File: config.mk
export PLATFORM = asap7
export DESIGN_NAME = fetch_pc_gen
export DESIGN_NICKNAME = d
export VERILOG_FILES = /design/src/rtl/fetch_pc_gen_pkg.sv /design/src/rtl/fetch_hit_count.sv /design/src/rtl/fetch_pc_gen.sv
export SDC_FILE = /design/constraint.sdc
export NUM_CORES = 1
export LEC_CHECK = 0
export ABC_AREA = 0
export BUFFER_PORTS_ARGS = -buffer_cell BUFx2_ASAP7_75t_R
export CORE_MARGIN = 0.75
export CORE_UTILIZATION = 45
export CORNER = BC
export CTS_BUF_LIST = BUFx8_ASAP7_75t_R
export CTS_CLUSTER_DIAMETER = 25
export DETAILED_ROUTE_END_ITERATION = 8
export PLACE_DENSITY = 0.78
export SETUP_SLACK_MARGIN = 5.0
export SLEW_MARGIN = 10
export SYNTH_ARGS = -nofsm -noshare
export SYNTH_HDL_FRONTEND = slang
export SYNTH_SLANG_ARGS = --single-unit
File: constraint.sdc
# times in ps, capacitances in fF
create_clock -name i_clk -period 560 [get_ports i_clk]
set_clock_uncertainty 15 [all_clocks]
set_input_delay 28 -clock i_clk [delete_from_list [all_inputs] [get_ports i_clk]]
set_output_delay 28 -clock i_clk [all_outputs]
set_load 2 [all_outputs]
File: src/rtl/fetch_pc_gen_pkg.sv
// Shared types and constants for the fetch PC generator.
package fetch_pc_gen_pkg;

    localparam int unsigned XLEN   = 32;
    localparam int unsigned CNT_W  = 2;

    // Fetch sequencer states.
    typedef enum logic [1:0] {
        RUN    = 2'd0,
        BUBBLE = 2'd1,
        HALT   = 2'd2
    } fetch_state_t;

    // Every PC load is forced onto a 4-byte instruction boundary.
    function automatic logic [XLEN-1:0] align_pc(input logic [XLEN-1:0] addr);
        return addr & ~32'h0000_0003;
    endfunction

endpackage

File: src/rtl/fetch_hit_count.sv
// Counts consecutive non-missing slots starting at the PC offset within
// the current fetch block. Miss bits below the offset are don't-care.
module fetch_hit_count #(
    parameter  int unsigned FETCH_WIDTH = 4,
    localparam int unsigned CW          = $clog2(FETCH_WIDTH) + 1
) (
    input  logic [FETCH_WIDTH-1:0] i_cache_miss,
    input  logic [CW-1:0]          i_off,
    output logic [CW-1:0]          o_hit
);

    logic run;

    // Walk the slots from the offset upward, stopping at the first miss.
    always_comb begin
        o_hit = '0;
        run   = 1'b1;
        for (int unsigned k = 0; k < FETCH_WIDTH; k++) begin
            if (CW'(k) >= i_off) begin
                if (i_cache_miss[k]) begin
                    run = 1'b0;
                end else if (run) begin
                    o_hit = o_hit + 1'b1;
                end
            end
        end
    end

endmodule

File: src/rtl/fetch_pc_gen.sv
// Fetch PC generator: sequential advance within aligned fetch blocks,
// branch/flush redirects, post-flush bubble and halt handling.
module fetch_pc_gen
    import fetch_pc_gen_pkg::*;
#(
    parameter  int unsigned     FETCH_WIDTH  = 4,
    parameter  logic [XLEN-1:0] RESET_VECTOR = 32'h0000_0000,
    parameter  int unsigned     FLUSH_BUBBLE = 1,
    localparam int unsigned     CW           = $clog2(FETCH_WIDTH) + 1
) (
    input  logic                   i_clk,
    input  logic                   i_rst_n,
    input  logic [FETCH_WIDTH-1:0] i_cache_miss,
    input  logic [CW-1:0]          i_di_count,
    input  logic                   i_halt,
    input  logic                   i_branch_en,
    input  logic [XLEN-1:0]        i_branch_target,
    input  logic                   i_flush_en,
    input  logic [XLEN-1:0]        i_flush_target,
    output logic [XLEN-1:0]        o_pc,
    output logic                   o_fetch_valid,
    output logic [FETCH_WIDTH-1:0] o_slot_mask,
    output logic                   o_redirect
);

    localparam logic [CNT_W-1:0] BUB_INIT = CNT_W'(FLUSH_BUBBLE);

    fetch_state_t     state_q, state_nxt;
    logic [XLEN-1:0]  pc_q, pc_nxt;
    logic [CNT_W-1:0] cnt_q, cnt_nxt;
    logic             redirect_q, redirect_nxt;

    logic [CW-1:0]    off;
    logic [CW-1:0]    avail;
    logic [CW-1:0]    hit;
    logic [CW-1:0]    consume;
    logic [XLEN-1:0]  advance;

    // Slot offset of the PC inside its aligned block (always 0 for 1-wide).
    if (FETCH_WIDTH == 1) begin : g_off_w1
        assign off = '0;
    end else begin : g_off_wn
        assign off = {1'b0, pc_q[$clog2(FETCH_WIDTH)+1:2]};
    end

    assign avail         = CW'(FETCH_WIDTH) - off;
    assign o_pc          = pc_q;
    assign o_redirect    = redirect_q;
    assign o_fetch_valid = (state_q == RUN) && !i_halt;

    fetch_hit_count #(
        .FETCH_WIDTH (FETCH_WIDTH)
    ) u_hit_count (
        .i_cache_miss (i_cache_miss),
        .i_off        (off),
        .o_hit        (hit)
    );

    // Slots at or beyond the PC offset are live in this block.
    always_comb begin
        o_slot_mask = '0;
        for (int unsigned k = 0; k < FETCH_WIDTH; k++) begin
            o_slot_mask[k] = (CW'(k) >= off);
        end
    end

    // Instructions retired from this block: bounded by hits, dispatch
    // acceptance and the block boundary, and zero when not fetching.
    always_comb begin
        consume = hit;
        if (i_di_count < consume) begin
            consume = i_di_count;
        end
        if (avail < consume) begin
            consume = avail;
        end
        if (!o_fetch_valid) begin
            consume = '0;
        end
        advance = {{(XLEN-CW-2){1'b0}}, consume, 2'b00};
    end

    // Next-state logic: flush beats branch beats sequential advance.
    always_comb begin
        state_nxt    = state_q;
        pc_nxt       = pc_q;
        cnt_nxt      = cnt_q;
        redirect_nxt = 1'b0;
        if (i_flush_en) begin
            pc_nxt       = align_pc(i_flush_target);
            redirect_nxt = 1'b1;
            if (FLUSH_BUBBLE == 0) begin
                state_nxt = RUN;
                cnt_nxt   = '0;
            end else begin
                state_nxt = BUBBLE;
                cnt_nxt   = BUB_INIT;
            end
        end else begin
            case (state_q)
                RUN: begin
                    if (i_halt) begin
                        state_nxt = HALT;
                    end else if (i_branch_en) begin
                        pc_nxt       = align_pc(i_branch_target);
                        redirect_nxt = 1'b1;
                    end else begin
                        pc_nxt = pc_q + advance;
                    end
                end
                BUBBLE: begin
                    // Counter is loaded with the bubble length, so the
                    // final bubble cycle is the one holding 1.
                    if (cnt_q <= CNT_W'(1)) begin
                        cnt_nxt   = '0;
                        state_nxt = i_halt ? HALT : RUN;
                    end else begin
                        cnt_nxt = cnt_q - 1'b1;
                    end
                end
                HALT: begin
                    if (!i_halt) begin
                        state_nxt = RUN;
                    end
                end
                default: begin
                    state_nxt = RUN;
                    cnt_nxt   = '0;
                end
            endcase
        end
    end

    // Architectural state register with asynchronous reset.
    always_ff @(posedge i_clk or negedge i_rst_n) begin
        if (!i_rst_n) begin
            pc_q       <= align_pc(RESET_VECTOR);
            state_q    <= RUN;
            cnt_q      <= '0;
            redirect_q <= 1'b0;
        end else begin
            pc_q       <= pc_nxt;
            state_q    <= state_nxt;
            cnt_q      <= cnt_nxt;
            redirect_q <= redirect_nxt;
        end
    end

endmodule

* Yosys cells after proc, flatten, opt, wreduce, memory -nomap -nowiden
Cells that the tools add are included.
** Storage, ports and cells
- Bits in registers :: 37
- Input bits :: 76
- Output and inout port bits :: 38
- Logic and storage cells :: 68
** Cells by class
- $add $sub $neg :: 6
- Magnitude comparators :: 7
- Eq/ne operators :: 7
- Multiplexer cells :: 37
- Reductions and logical operators :: 7
** Operator list (count)
- $mux W32 :: 4
- $mux W3 :: 13
- $add A32 B5 Y32 :: 1
- $mux W2 :: 7
- $mux W1 :: 11
- $add A3 B1 Y3 const B :: 3
- $ne A3 B3 Y1 const B :: 3
- $lt A3 B3 Y1 :: 2
- $pmux W2 S3 :: 1
- $ge A1 B2 Y1 const A :: 2
- $ge A2 B2 Y1 const A :: 2
- $ne A2 B1 Y1 const B :: 2
- $pmux W2 S2 :: 1
- $reduce_and A3 Y1 :: 1
- $sub A3 B2 Y3 const A :: 1
- $eq A2 B1 Y1 const B :: 1
- $eq A2 B2 Y1 const B :: 1
- $le A2 B1 Y1 const B :: 1
- $logic_not A2 Y1 :: 1
- $reduce_and A2 Y1 :: 1
- $reduce_bool A2 Y1 :: 1
- $reduce_or A2 Y1 :: 1
- $sub A2 B1 Y2 const B :: 1
- $logic_and A1 B1 Y1 :: 1
- $logic_not A1 Y1 :: 1

* Logic depth before layout (Yosys ltp)
Gate-level depths: netlist (run 1).
- Word-level depth :: 24
- Mapped depth :: 15

* Modules after synthesis
Synthesis (run 1) repeated with hierarchy kept, for this count alone.
** Unflattened totals
- Cells, all modules :: 385
- Area total of the unflattened synthesis :: 46.277 µm²
** By module, submodules not included
- fetch_pc_gen :: instances 1, cells each 365, area an instance 44.352 µm²
- fetch_hit_count :: instances 1, cells each 20, area an instance 1.925 µm²

* Worst setup path after synthesis (run 1)
Ideal clock, no wire load.
- Kind :: reg2reg
- From :: reg pc_q[3], in the netlist o_pc[3]
- To :: reg pc_q[28], in the netlist o_pc[28]
- Setup time :: 5.7 ps
- Arrival :: 367.3 ps
- Setup slack :: 172.0 ps
- Cell stages (with the launch flop) :: 15
- Path buffers :: 1
- Period minus slack after synthesis :: 388.0 ps
- Cell sequence :: DFFASRHQNx1 BUFx6f OA21x2 OR4x1 OA211x2 OR3x2 OR2x2 INVx1 FAx1 MAJx2 OR3x2 OR5x1 XNOR2x1 OA21x2 AO221x2
** On the way
- Word-level cells in the longest chain between the ends :: 24
** RTL lines
- from (decl) :: line fetch_pc_gen.sv:29 : logic [XLEN-1:0] pc_q, pc_nxt;
- from (signal assigned) :: line fetch_pc_gen.sv:137 : pc_q <= align_pc(RESET_VECTOR);
- from (signal assigned) :: line fetch_pc_gen.sv:142 : pc_q <= pc_nxt;
- $ge A1 B2 Y1 :: line fetch_hit_count.sv:19 : if (CW'(k) >= i_off) begin
- $mux W3 :: line fetch_hit_count.sv:19
- $add A3 B1 Y3 :: line fetch_hit_count.sv:23 : o_hit = o_hit + 1'b1;
- $mux W3 :: line fetch_hit_count.sv:22 : end else if (run) begin
- $mux W3 :: line fetch_hit_count.sv:20 : if (i_cache_miss[k]) begin
- $mux W3 :: line fetch_hit_count.sv:19
- $add A3 B1 Y3 :: line fetch_hit_count.sv:23
- $mux W3 :: line fetch_hit_count.sv:22
- (+8 left out)
- $lt A3 B3 Y1 :: line fetch_pc_gen.sv:74 : if (avail < consume) begin
- $mux W3 :: line fetch_pc_gen.sv:74
- $mux W3 :: line fetch_pc_gen.sv:77 : if (!o_fetch_valid) begin
- $add A32 B5 Y32 * :: line fetch_pc_gen.sv:108 : pc_nxt = pc_q + advance;
- $mux W32 * :: line fetch_pc_gen.sv:104 : end else if (i_branch_en) begin
- $mux W32 * :: line fetch_pc_gen.sv:102 : if (i_halt) begin
- $mux W32 * :: line fetch_pc_gen.sv:100 : case (state_q)
- $mux W32 * :: line fetch_pc_gen.sv:89 : if (i_flush_en) begin
Mark *: on every way between the ends. The rest lies on a longest branch, timed or not. The select of a mux whose other input is x is not followed.
A chain may end at the register's enable or synchronous reset.

* Worst setup path after layout (run 1)
Same ends and word-level chain as after synthesis.

==> flow_metrics.env, run 1 <==
export IMPL_outcome="finished, violations left"
export IMPL_violations="hold timing"
export IMPL_layout_cells_non_filler=600
export IMPL_final_area_um2=59.3
export IMPL_cts_tree="done"
export IMPL_cp_data_required_time_ps=576
export IMPL_drc=0
export IMPL_route_m4_wl_um=153
export IMPL_final_setup_tns_ps=0
export IMPL_cts_hold_fix_buffers=18
export IMPL_criticalPathCategory="reg -> reg"
export IMPL_dp_cells=576
export IMPL_die_w_um=11.8
export IMPL_syn_area_um2=48.0
export IMPL_cp_max_fo=11
export IMPL_synth_top_area_share=0.276
export IMPL_clock_sinks=35
export IMPL_vias_per_cell=7.41
export IMPL_clk_pin_slew_ps=11
export IMPL_cts_resized=0
export IMPL_die_h_um=11.8
export IMPL_grt_max_degree=47
export IMPL_drt_wl_total_um=1240
export IMPL_power_uw=296
export IMPL_wl_per_cell_um=2.07
export IMPL_finalSetupViolCount=0
export IMPL_cts_setup_buffers=0
export IMPL_p_per_area_mw_per_mm2=4990
export IMPL_p_leak_nw=29.8
export IMPL_cp_start_kind="flip-flop"
export IMPL_cts_root_buf="BUFx8"
export IMPL_cts_buffer_depth=2
export IMPL_place_congestion=0.558
export IMPL_wl_m3_um=632
export IMPL_numPortBuffers=106
export IMPL_drv_cap=0
export IMPL_relSlewSlack=0.548
export IMPL_netlist_top_cells_area="DFFASRHQNx1, AO21x1, OR3x1"
export IMPL_drt_iter0_drc=161
export IMPL_grt_usage=0.109
export IMPL_ant_nets=0
export IMPL_start_util=0.454
export IMPL_slowest_stage="DFFASRHQNx1"
export IMPL_yosysWarnings=1
export IMPL_min_path_type="in -> async"
export IMPL_clkLatencyLatePin_ps=36
export IMPL_end_kind="flip-flop"
export IMPL_vias=4444
export IMPL_grt_pass1_vias=4281
export IMPL_period_minus_slack_ps=420
export IMPL_finalHoldViolCount=7
export IMPL_rsz0062_at_grt="no"
export IMPL_cp_arrival_ps=436
export IMPL_row_count=38
export IMPL_synth_cell_type_count=44
export IMPL_numCtsBuffers=5
export IMPL_highest_layer="M5"
export IMPL_ys_ff_latch=35
export IMPL_grt_ovfl_total=0
export IMPL_design_core_area_um2=106
export IMPL_wl_m2_um=408
export IMPL_num_io_pins=114
export IMPL_pre_cts_slack_ps=143
export IMPL_whs_ps=-4.25
export IMPL_synthCells=389
export IMPL_ir_drop_mv=2.21
export IMPL_r2r_slack_ps=140
export IMPL_place_area_um2=57.1
export IMPL_grt_pass1_wl_um=1980
export IMPL_hpwl_um=885
export IMPL_nets=602
export IMPL_synth_top_cell_by_area="DFFASRHQNx1"
export IMPL_tightestPinTransition_ps=145
export IMPL_ys_seq_area_frac=0.276
export IMPL_dieArea_um2=140
export IMPL_h_tree_depth=2
export IMPL_avgSynthCellArea_um2=0.123
export IMPL_drive_gt1_frac=0.399
export IMPL_max_freq_mhz=2380
export IMPL_finalCritPeriodShare=0.749
export IMPL_path_cells="OA21x2 -> OR4x1 -> OA211x2 -> OR3x2 -> OR2x2 -> INVx1 -> FAx1 -> MAJx2 -> OR3x2 -> OR5x1 -> XNOR2x1 -> OA21x2 -> AO221x2"
export IMPL_timing_final_ws_setup_ps=140
export IMPL_dr_pass1_iters=4
export IMPL_drv_slew=0
export IMPL_critical_path_max_stage_delay_ps=73
export IMPL_post_route_util=0.560
export IMPL_syn_to_final_growth_pct=23.5
export IMPL_antenna_cells=0
## flip-flops by register name (all words and copies together), names as in the netlist
name / cells
cnt_q: 2
o_pc: 30
o_redirect: 1
state_q: 2
## placed cells by master, fill, tap and decap left out, types with 5 or more instances in the layout
cell | synthesis | final
OAI21x1 | 8 | 8
OR5x1 | 10 | 10
TIEHIx1 | 1 | 36
AO221x1 | 13 | 13
OR2x2 | 8 | 8
OR4x1 | 24 | 24
AND3x1 | 12 | 12
BUFx2 | 29 | 124
OA21x2 | 17 | 17
NOR2x1 | 24 | 24
INVx1 | 46 | 47
AO21x1 | 34 | 34
AND2x2 | 10 | 10
XNOR2x2 | 15 | 15
BUFx8 | 0 | 5
AOI21x1 | 6 | 6
OA211x2 | 11 | 11
OR3x1 | 31 | 31
DFFASRHQNx1 | 35 | 35
NAND2x1 | 10 | 10
## where the power goes
part	total (mW)	leakage, nW	switching [mW]	internal (mW)
logic	0.118	24.9	0.0583	0.0598
registers	0.105	4.10	0.0168	0.0877
clock network	0.0733	0.777	0.0325	0.0409
total	0.296	29.8	0.108	0.188
## cell usage after synthesis
library cell and instances:
FAx1 1, AOI211x1 4, OR3x2 2, AO221x1 13, AO21x1 34, NAND3x1 2
AOI21x1 6, OA211x2 11, AOI221x1 1, BUFx6f 3, TIELOx1 1, BUFx3 1
XNOR2x2 15, INVx4 1, OR2x6 1, NAND2x1 10, AND2x2 10, AO21x2 1
OA21x2 17, OR5x1 10, AO22x1 3, OR2x2 8, OAI22x1 1, OA222x2 3
OAI21x1 8, DFFASRHQNx1 35, NOR2x1 24, INVx1 46, OA22x2 1, OR4x1 24
AND4x1 2, AND3x1 12, AO222x2 1, BUFx2 29, OR3x1 31, AOI22x1 1
TIEHIx1 1, AO31x2 4, INVx8 1, XNOR2x1 2, AND5x1 4, AO221x2 1
AO32x1 2, MAJx2 1
## worst paths after layout
check	start	endpoint	cells past startpoint
max in group asynchronous	i_rst_n	o_pc[3]$_DFFE_PN0P_	1
worst max-delay path	o_pc[3]$_DFFE_PN0P_	o_pc[28]$_DFFE_PN0P_	13
worst max register to register	o_pc[3]$_DFFE_PN0P_	o_pc[28]$_DFFE_PN0P_	13
min in group i_clk	i_flush_target[8]	o_pc[8]$_DFFE_PN0P_	3
worst min register to register	o_pc[17]$_DFFE_PN0P_	o_pc[17]$_DFFE_PN0P_	1
worst min-delay path	i_rst_n	o_pc[16]$_DFFE_PN0P_	1
## routing by layer
layer / GRT usage / vias to the layer above
M7: 0 / -
M6: 0 / 0
M5: 0.0265 / 0
M4: 0.0317 / 76
M3: 0.233 / 377
M2: 0.240 / 2356
M1: - / 1635
## cell type report
cell class	instances	area, um^2
clock buffer	5	0.875
timing repair buffer	126	9.21
clock inverter	1	0.0437
sequential	35	13.3
tap	76	2.22
multi-input combinational	271	29.8
fill	589	46.5
tie	38	1.66
inverter	48	2.25
## logic make-up (layout without fill, tap and decap cells)
kind of cell,after synthesis,in the layout,share of synthesized area
fa+ha+maj,2,2,0.00698
xor+xnor,17,17,0.0574
flops,35,35,0.276
other cells,2,38,0.00182
simple gates,140,140,0.277
buf+inv,81,180,0.102
compound gates,112,112,0.279
## critical path, delay by kind of cell (launching register included)
kind / cells / cell delay, ps
flops: 1 / 73
simple gates: 5 / 148
fa+ha+maj: 2 / 52
xor+xnor: 1 / 17
buf+inv: 1 / 8
compound gates: 4 / 97
Power figures use the tool's default switching activity.
==> run 2, diff against run 1 <==
- ABC_AREA: 0 -> 1
- PLACE_DENSITY: 0.78 -> 0.8
- clock period: 560 -> 360 ps (I/O delays scaled with it)
==> flow_metrics.env, run 2 <==
export IMPL_outcome="finished, violations left"
export IMPL_violations="setup timing"
export IMPL_cp_start_kind="flip-flop"
export IMPL_slowest_stage="DFFASRHQNx1"
export IMPL_gr_usage_m4=0.0245
export IMPL_multi_input_area_um2=32.5
export IMPL_critPathTopFamily="compound AO/OA/AOI/OAI gates"
export IMPL_layout_cells_non_filler=749
export IMPL_seq_power_share=0.268
export IMPL_vias=4904
export IMPL_critPathBufInv=4
export IMPL_syn_area_um2=50.0
export IMPL_p_int_uw=352
export IMPL_grt_max_degree=42
export IMPL_ir_drop_mv=3.68
export IMPL_wl_per_cell_um=1.81
export IMPL_grt_pass1_wl_um=2170
export IMPL_avgSynthCellArea_um2=0.121
export IMPL_cts_buffer_depth=2
export IMPL_swShare=0.382
export IMPL_cts_tree="done"
export IMPL_period_minus_slack_ps=382
export IMPL_layout_commonest_cell="BUFx2"
export IMPL_clock_sinks=35
export IMPL_drv_slew=0
export IMPL_synth_top_area_share=0.265
export IMPL_synthFlopType="DFFASRHQNx1"
export IMPL_dp_cells=643
export IMPL_num_io_pins=114
export IMPL_drive_gt1_frac=0.461
export IMPL_synth_comb_area_leader="compound AO/OA/AOI/OAI gates"
export IMPL_ys_seq_area_frac=0.265
export IMPL_finalCritPeriodShare=1.06
export IMPL_largest_reg_flops=30
export IMPL_timing_rr_end="o_pc[28]$_DFFE_PN0P_"
export IMPL_post_route_util=0.668
export IMPL_synth_top_cell_by_area="DFFASRHQNx1"
export IMPL_drt_iter0_drc=56
export IMPL_rr_startpoint="o_pc[2]$_DFFE_PN0P_"
export IMPL_rsz0062_at_grt="yes"
export IMPL_relSlewSlack=0.581
export IMPL_top_usage_layer="M2"
export IMPL_ant_nets=0
export IMPL_m3_usage=0.237
export IMPL_p_leak_nw=39.2
export IMPL_max_freq_mhz=2610
export IMPL_cp_max_fo=3
export IMPL_grt_usage=0.112
export IMPL_row_count=38
export IMPL_vias_per_cell=6.55
export IMPL_yosys_area_share_xor_xnor=0.0420
export IMPL_dr_pass1_iters=4
export IMPL_seqCellArea_um2=13.3
export IMPL_timing_final_ws_setup_ps=-22.5
export IMPL_final_cell_mix="BUFx2, INVx1, OAI21x1"
export IMPL_clkPwrFrac=0.249
export IMPL_start_util=0.463
export IMPL_r2r_worst_path_cells=20
export IMPL_cp_data_required_time_ps=368
export IMPL_die_h_um=12.0
export IMPL_criticalPathCategory="reg -> reg"
export IMPL_crit_cells=20
export IMPL_nFillCells=514
export IMPL_path_cells="BUFx3 -> INVx4 -> NAND2x2 -> AO21x1 -> AOI21x1 -> XNOR2x2 -> NOR2x2 -> OAI21x1 -> OAI21x1 -> NOR3x2 -> FAx1 -> INVx1 -> AO21x1 -> NAND2x1 -> INVx2 -> NAND3x1 -> NOR2x1 -> XOR2x2 -> OAI21x1 -> AO21x1"
export IMPL_critPathLaunch="o_pc[2]$_DFFE_PN0P_"
export IMPL_drc=0
export IMPL_min_path_type="in -> reg"
export IMPL_ys_top_cells_by_count="INVx1, OAI21x1, AO21x1, DFFASRHQNx1, AOI21x1"
export IMPL_final_setup_tns_ps=-118
export IMPL_tightestPinTransition_ps=134
export IMPL_synth_compound_area_share=0.339
export IMPL_antenna_cells=0
export IMPL_h_tree_depth=2
export IMPL_finalHoldViolCount=0
export IMPL_p_switching_uw=217
export IMPL_drt_wl_total_um=1350
export IMPL_grt_pass1_vias=4774
export IMPL_dieArea_um2=145
export IMPL_cts_root_buf="BUFx8"
export IMPL_finalSetupViolCount=15
export IMPL_numPortBuffers=106
export IMPL_end_kind="flip-flop"
export IMPL_async_reset_ff_frac=1.00
export IMPL_design_core_area_um2=108
export IMPL_critical_path_max_stage_delay_ps=51
export IMPL_yosysWarnings=1
export IMPL_syn_to_final_growth_pct=44.3
export IMPL_yosys_area_share_simple=0.251
export IMPL_combPwrFrac=0.483
export IMPL_clkLatencyLatePin_ps=36
export IMPL_nets=749
export IMPL_synth_cell_type_count=39
export IMPL_yosysMostFrequentCell="INVx1"
export IMPL_gr_usage_m2=0.248
export IMPL_clk_pin_slew_ps=12
export IMPL_crit_end="o_pc[28]$_DFFE_PN0P_"
export IMPL_cp_arrival_ps=390
export IMPL_synthCells=415
export IMPL_numCtsBuffers=5
export IMPL_netlist_top_cells_area="DFFASRHQNx1, OAI21x1, AOI21x1"
export IMPL_place_congestion=0.566
export IMPL_yosys_area_share_adder=0.00670
export IMPL_die_w_um=12.0
export IMPL_ys_ff_latch=35
export IMPL_r2r_slack_ps=-22
export IMPL_hpwl_um=970
export IMPL_grt_ovfl_total=0
export IMPL_drv_cap=0
export IMPL_p_per_area_mw_per_mm2=7890
## run 2: changes by cell type after synthesis, sizes merged, moves of 11 or more
cell   before  now
BUF        33   22
AO221      14    1
XNOR2      17    1
OR3        33    1
INV        48   66
OR4        24    3
XOR2        0   12
AOI21       6   32
NAND2      10   32
OAI21       8   50
## run 2: stage by stage
step | total power, mW | hold WS, ps | worst slack, ps | area (um^2)
2_1_floorplan | 0.323 | -13.9 | -40.5 | 51.7
3_3_place_gp | 0.394 | 17.7 | -25.7 | 62.9
3_5_place_dp | 0.398 | 17.9 | -35.3 | 62.9
4_1_cts | 0.563 | 0.0942 | -14.8 | 71.0
5_1_grt | 0.586 | 0.366 | -33.1 | 72.2
6_report | 0.569 | 0.0675 | -22.5 | 72.2
## run 2: cell type report
| class | instances | share of cell area |
|---|---|---|
| Multi-Input combinational cell | 290 | 0.450 |
| Timing Repair Buffer | 236 | 0.252 |
| Sequential cell | 35 | 0.184 |
| Inverter | 66 | 0.0424 |
| Tap cell | 76 | 0.0307 |
| Tie cell | 38 | 0.0230 |
| Clock buffer | 7 | 0.0170 |
| Clock inverter | 1 | 0.000606 |
## run 2: what timing repair did
action | CTS | global route
gates cloned | 0 | 0
pin swaps | 13 | 22
setup buffers | 6 | 14
resized for setup | 6 | 2
hold endpoints to repair | 64 | 2
hold buffers | 80 | 2
endpoints found under the setup margin | 25 | 25
## run 2: how the worst min path moves through the flow
stage                       startpoint                    to  depth (start not counted)
finish              i_branch_target[4]   o_pc[4]$_DFFE_PN0P_                          3
global route        i_branch_target[4]   o_pc[4]$_DFFE_PN0P_                          3
CTS                 i_branch_target[4]   o_pc[4]$_DFFE_PN0P_                          3
detailed placement  i_flush_target[23]  o_pc[23]$_DFFE_PN0P_                          3
global placement    i_flush_target[27]  o_pc[27]$_DFFE_PN0P_                          3
floorplan                      i_rst_n  cnt_q[0]$_DFFE_PN0P_                          0
## run 2: power by group through the flow
| stage | clock network [mW] | registers, mW | logic, mW |
|---|---|---|---|
| after detailed placement | 0 | 0.155 | 0.242 |
| after global placement | 0 | 0.155 | 0.239 |
| after floorplan | 0 | 0.154 | 0.169 |
| final | 0.142 | 0.153 | 0.275 |
| after CTS | 0.142 | 0.152 | 0.269 |
| after global routing | 0.146 | 0.154 | 0.286 |
## run 2: logic make-up (layout without fill, tap and decap cells)
family	Yosys count	after routing
AOI/OAI and AO/OA	151	151
and+or+nand+nor	124	124
buffers and inverters	88	310
DFF	35	35
xor gates and xnor gates	13	13
adders and majority gates	2	2
other	2	38
## run 2: layer usage
layer | wire [um] | up-vias
M5 | 61 | 0
M7 | 0 | -
M3 | 689 | 420
M4 | 161 | 80
M6 | 0 | 0
M2 | 441 | 2541
M1 | - | 1863
## run 2: worst register-to-register path: stages (launching register included)
cell         delay (ps)
DFFASRHQNx1          51
BUFx3                21
INVx4                 6
NAND2x2               8
AO21x1               18
AOI21x1              15
XNOR2x2              32
NOR2x2               11
OAI21x1              11
OAI21x1              19
NOR3x2               15
FAx1                 22
INVx1                10
AO21x1               20
NAND2x1              14
INVx2                11
NAND3x1              15
NOR2x1               11
XOR2x2               20
OAI21x1               8
AO21x1               15
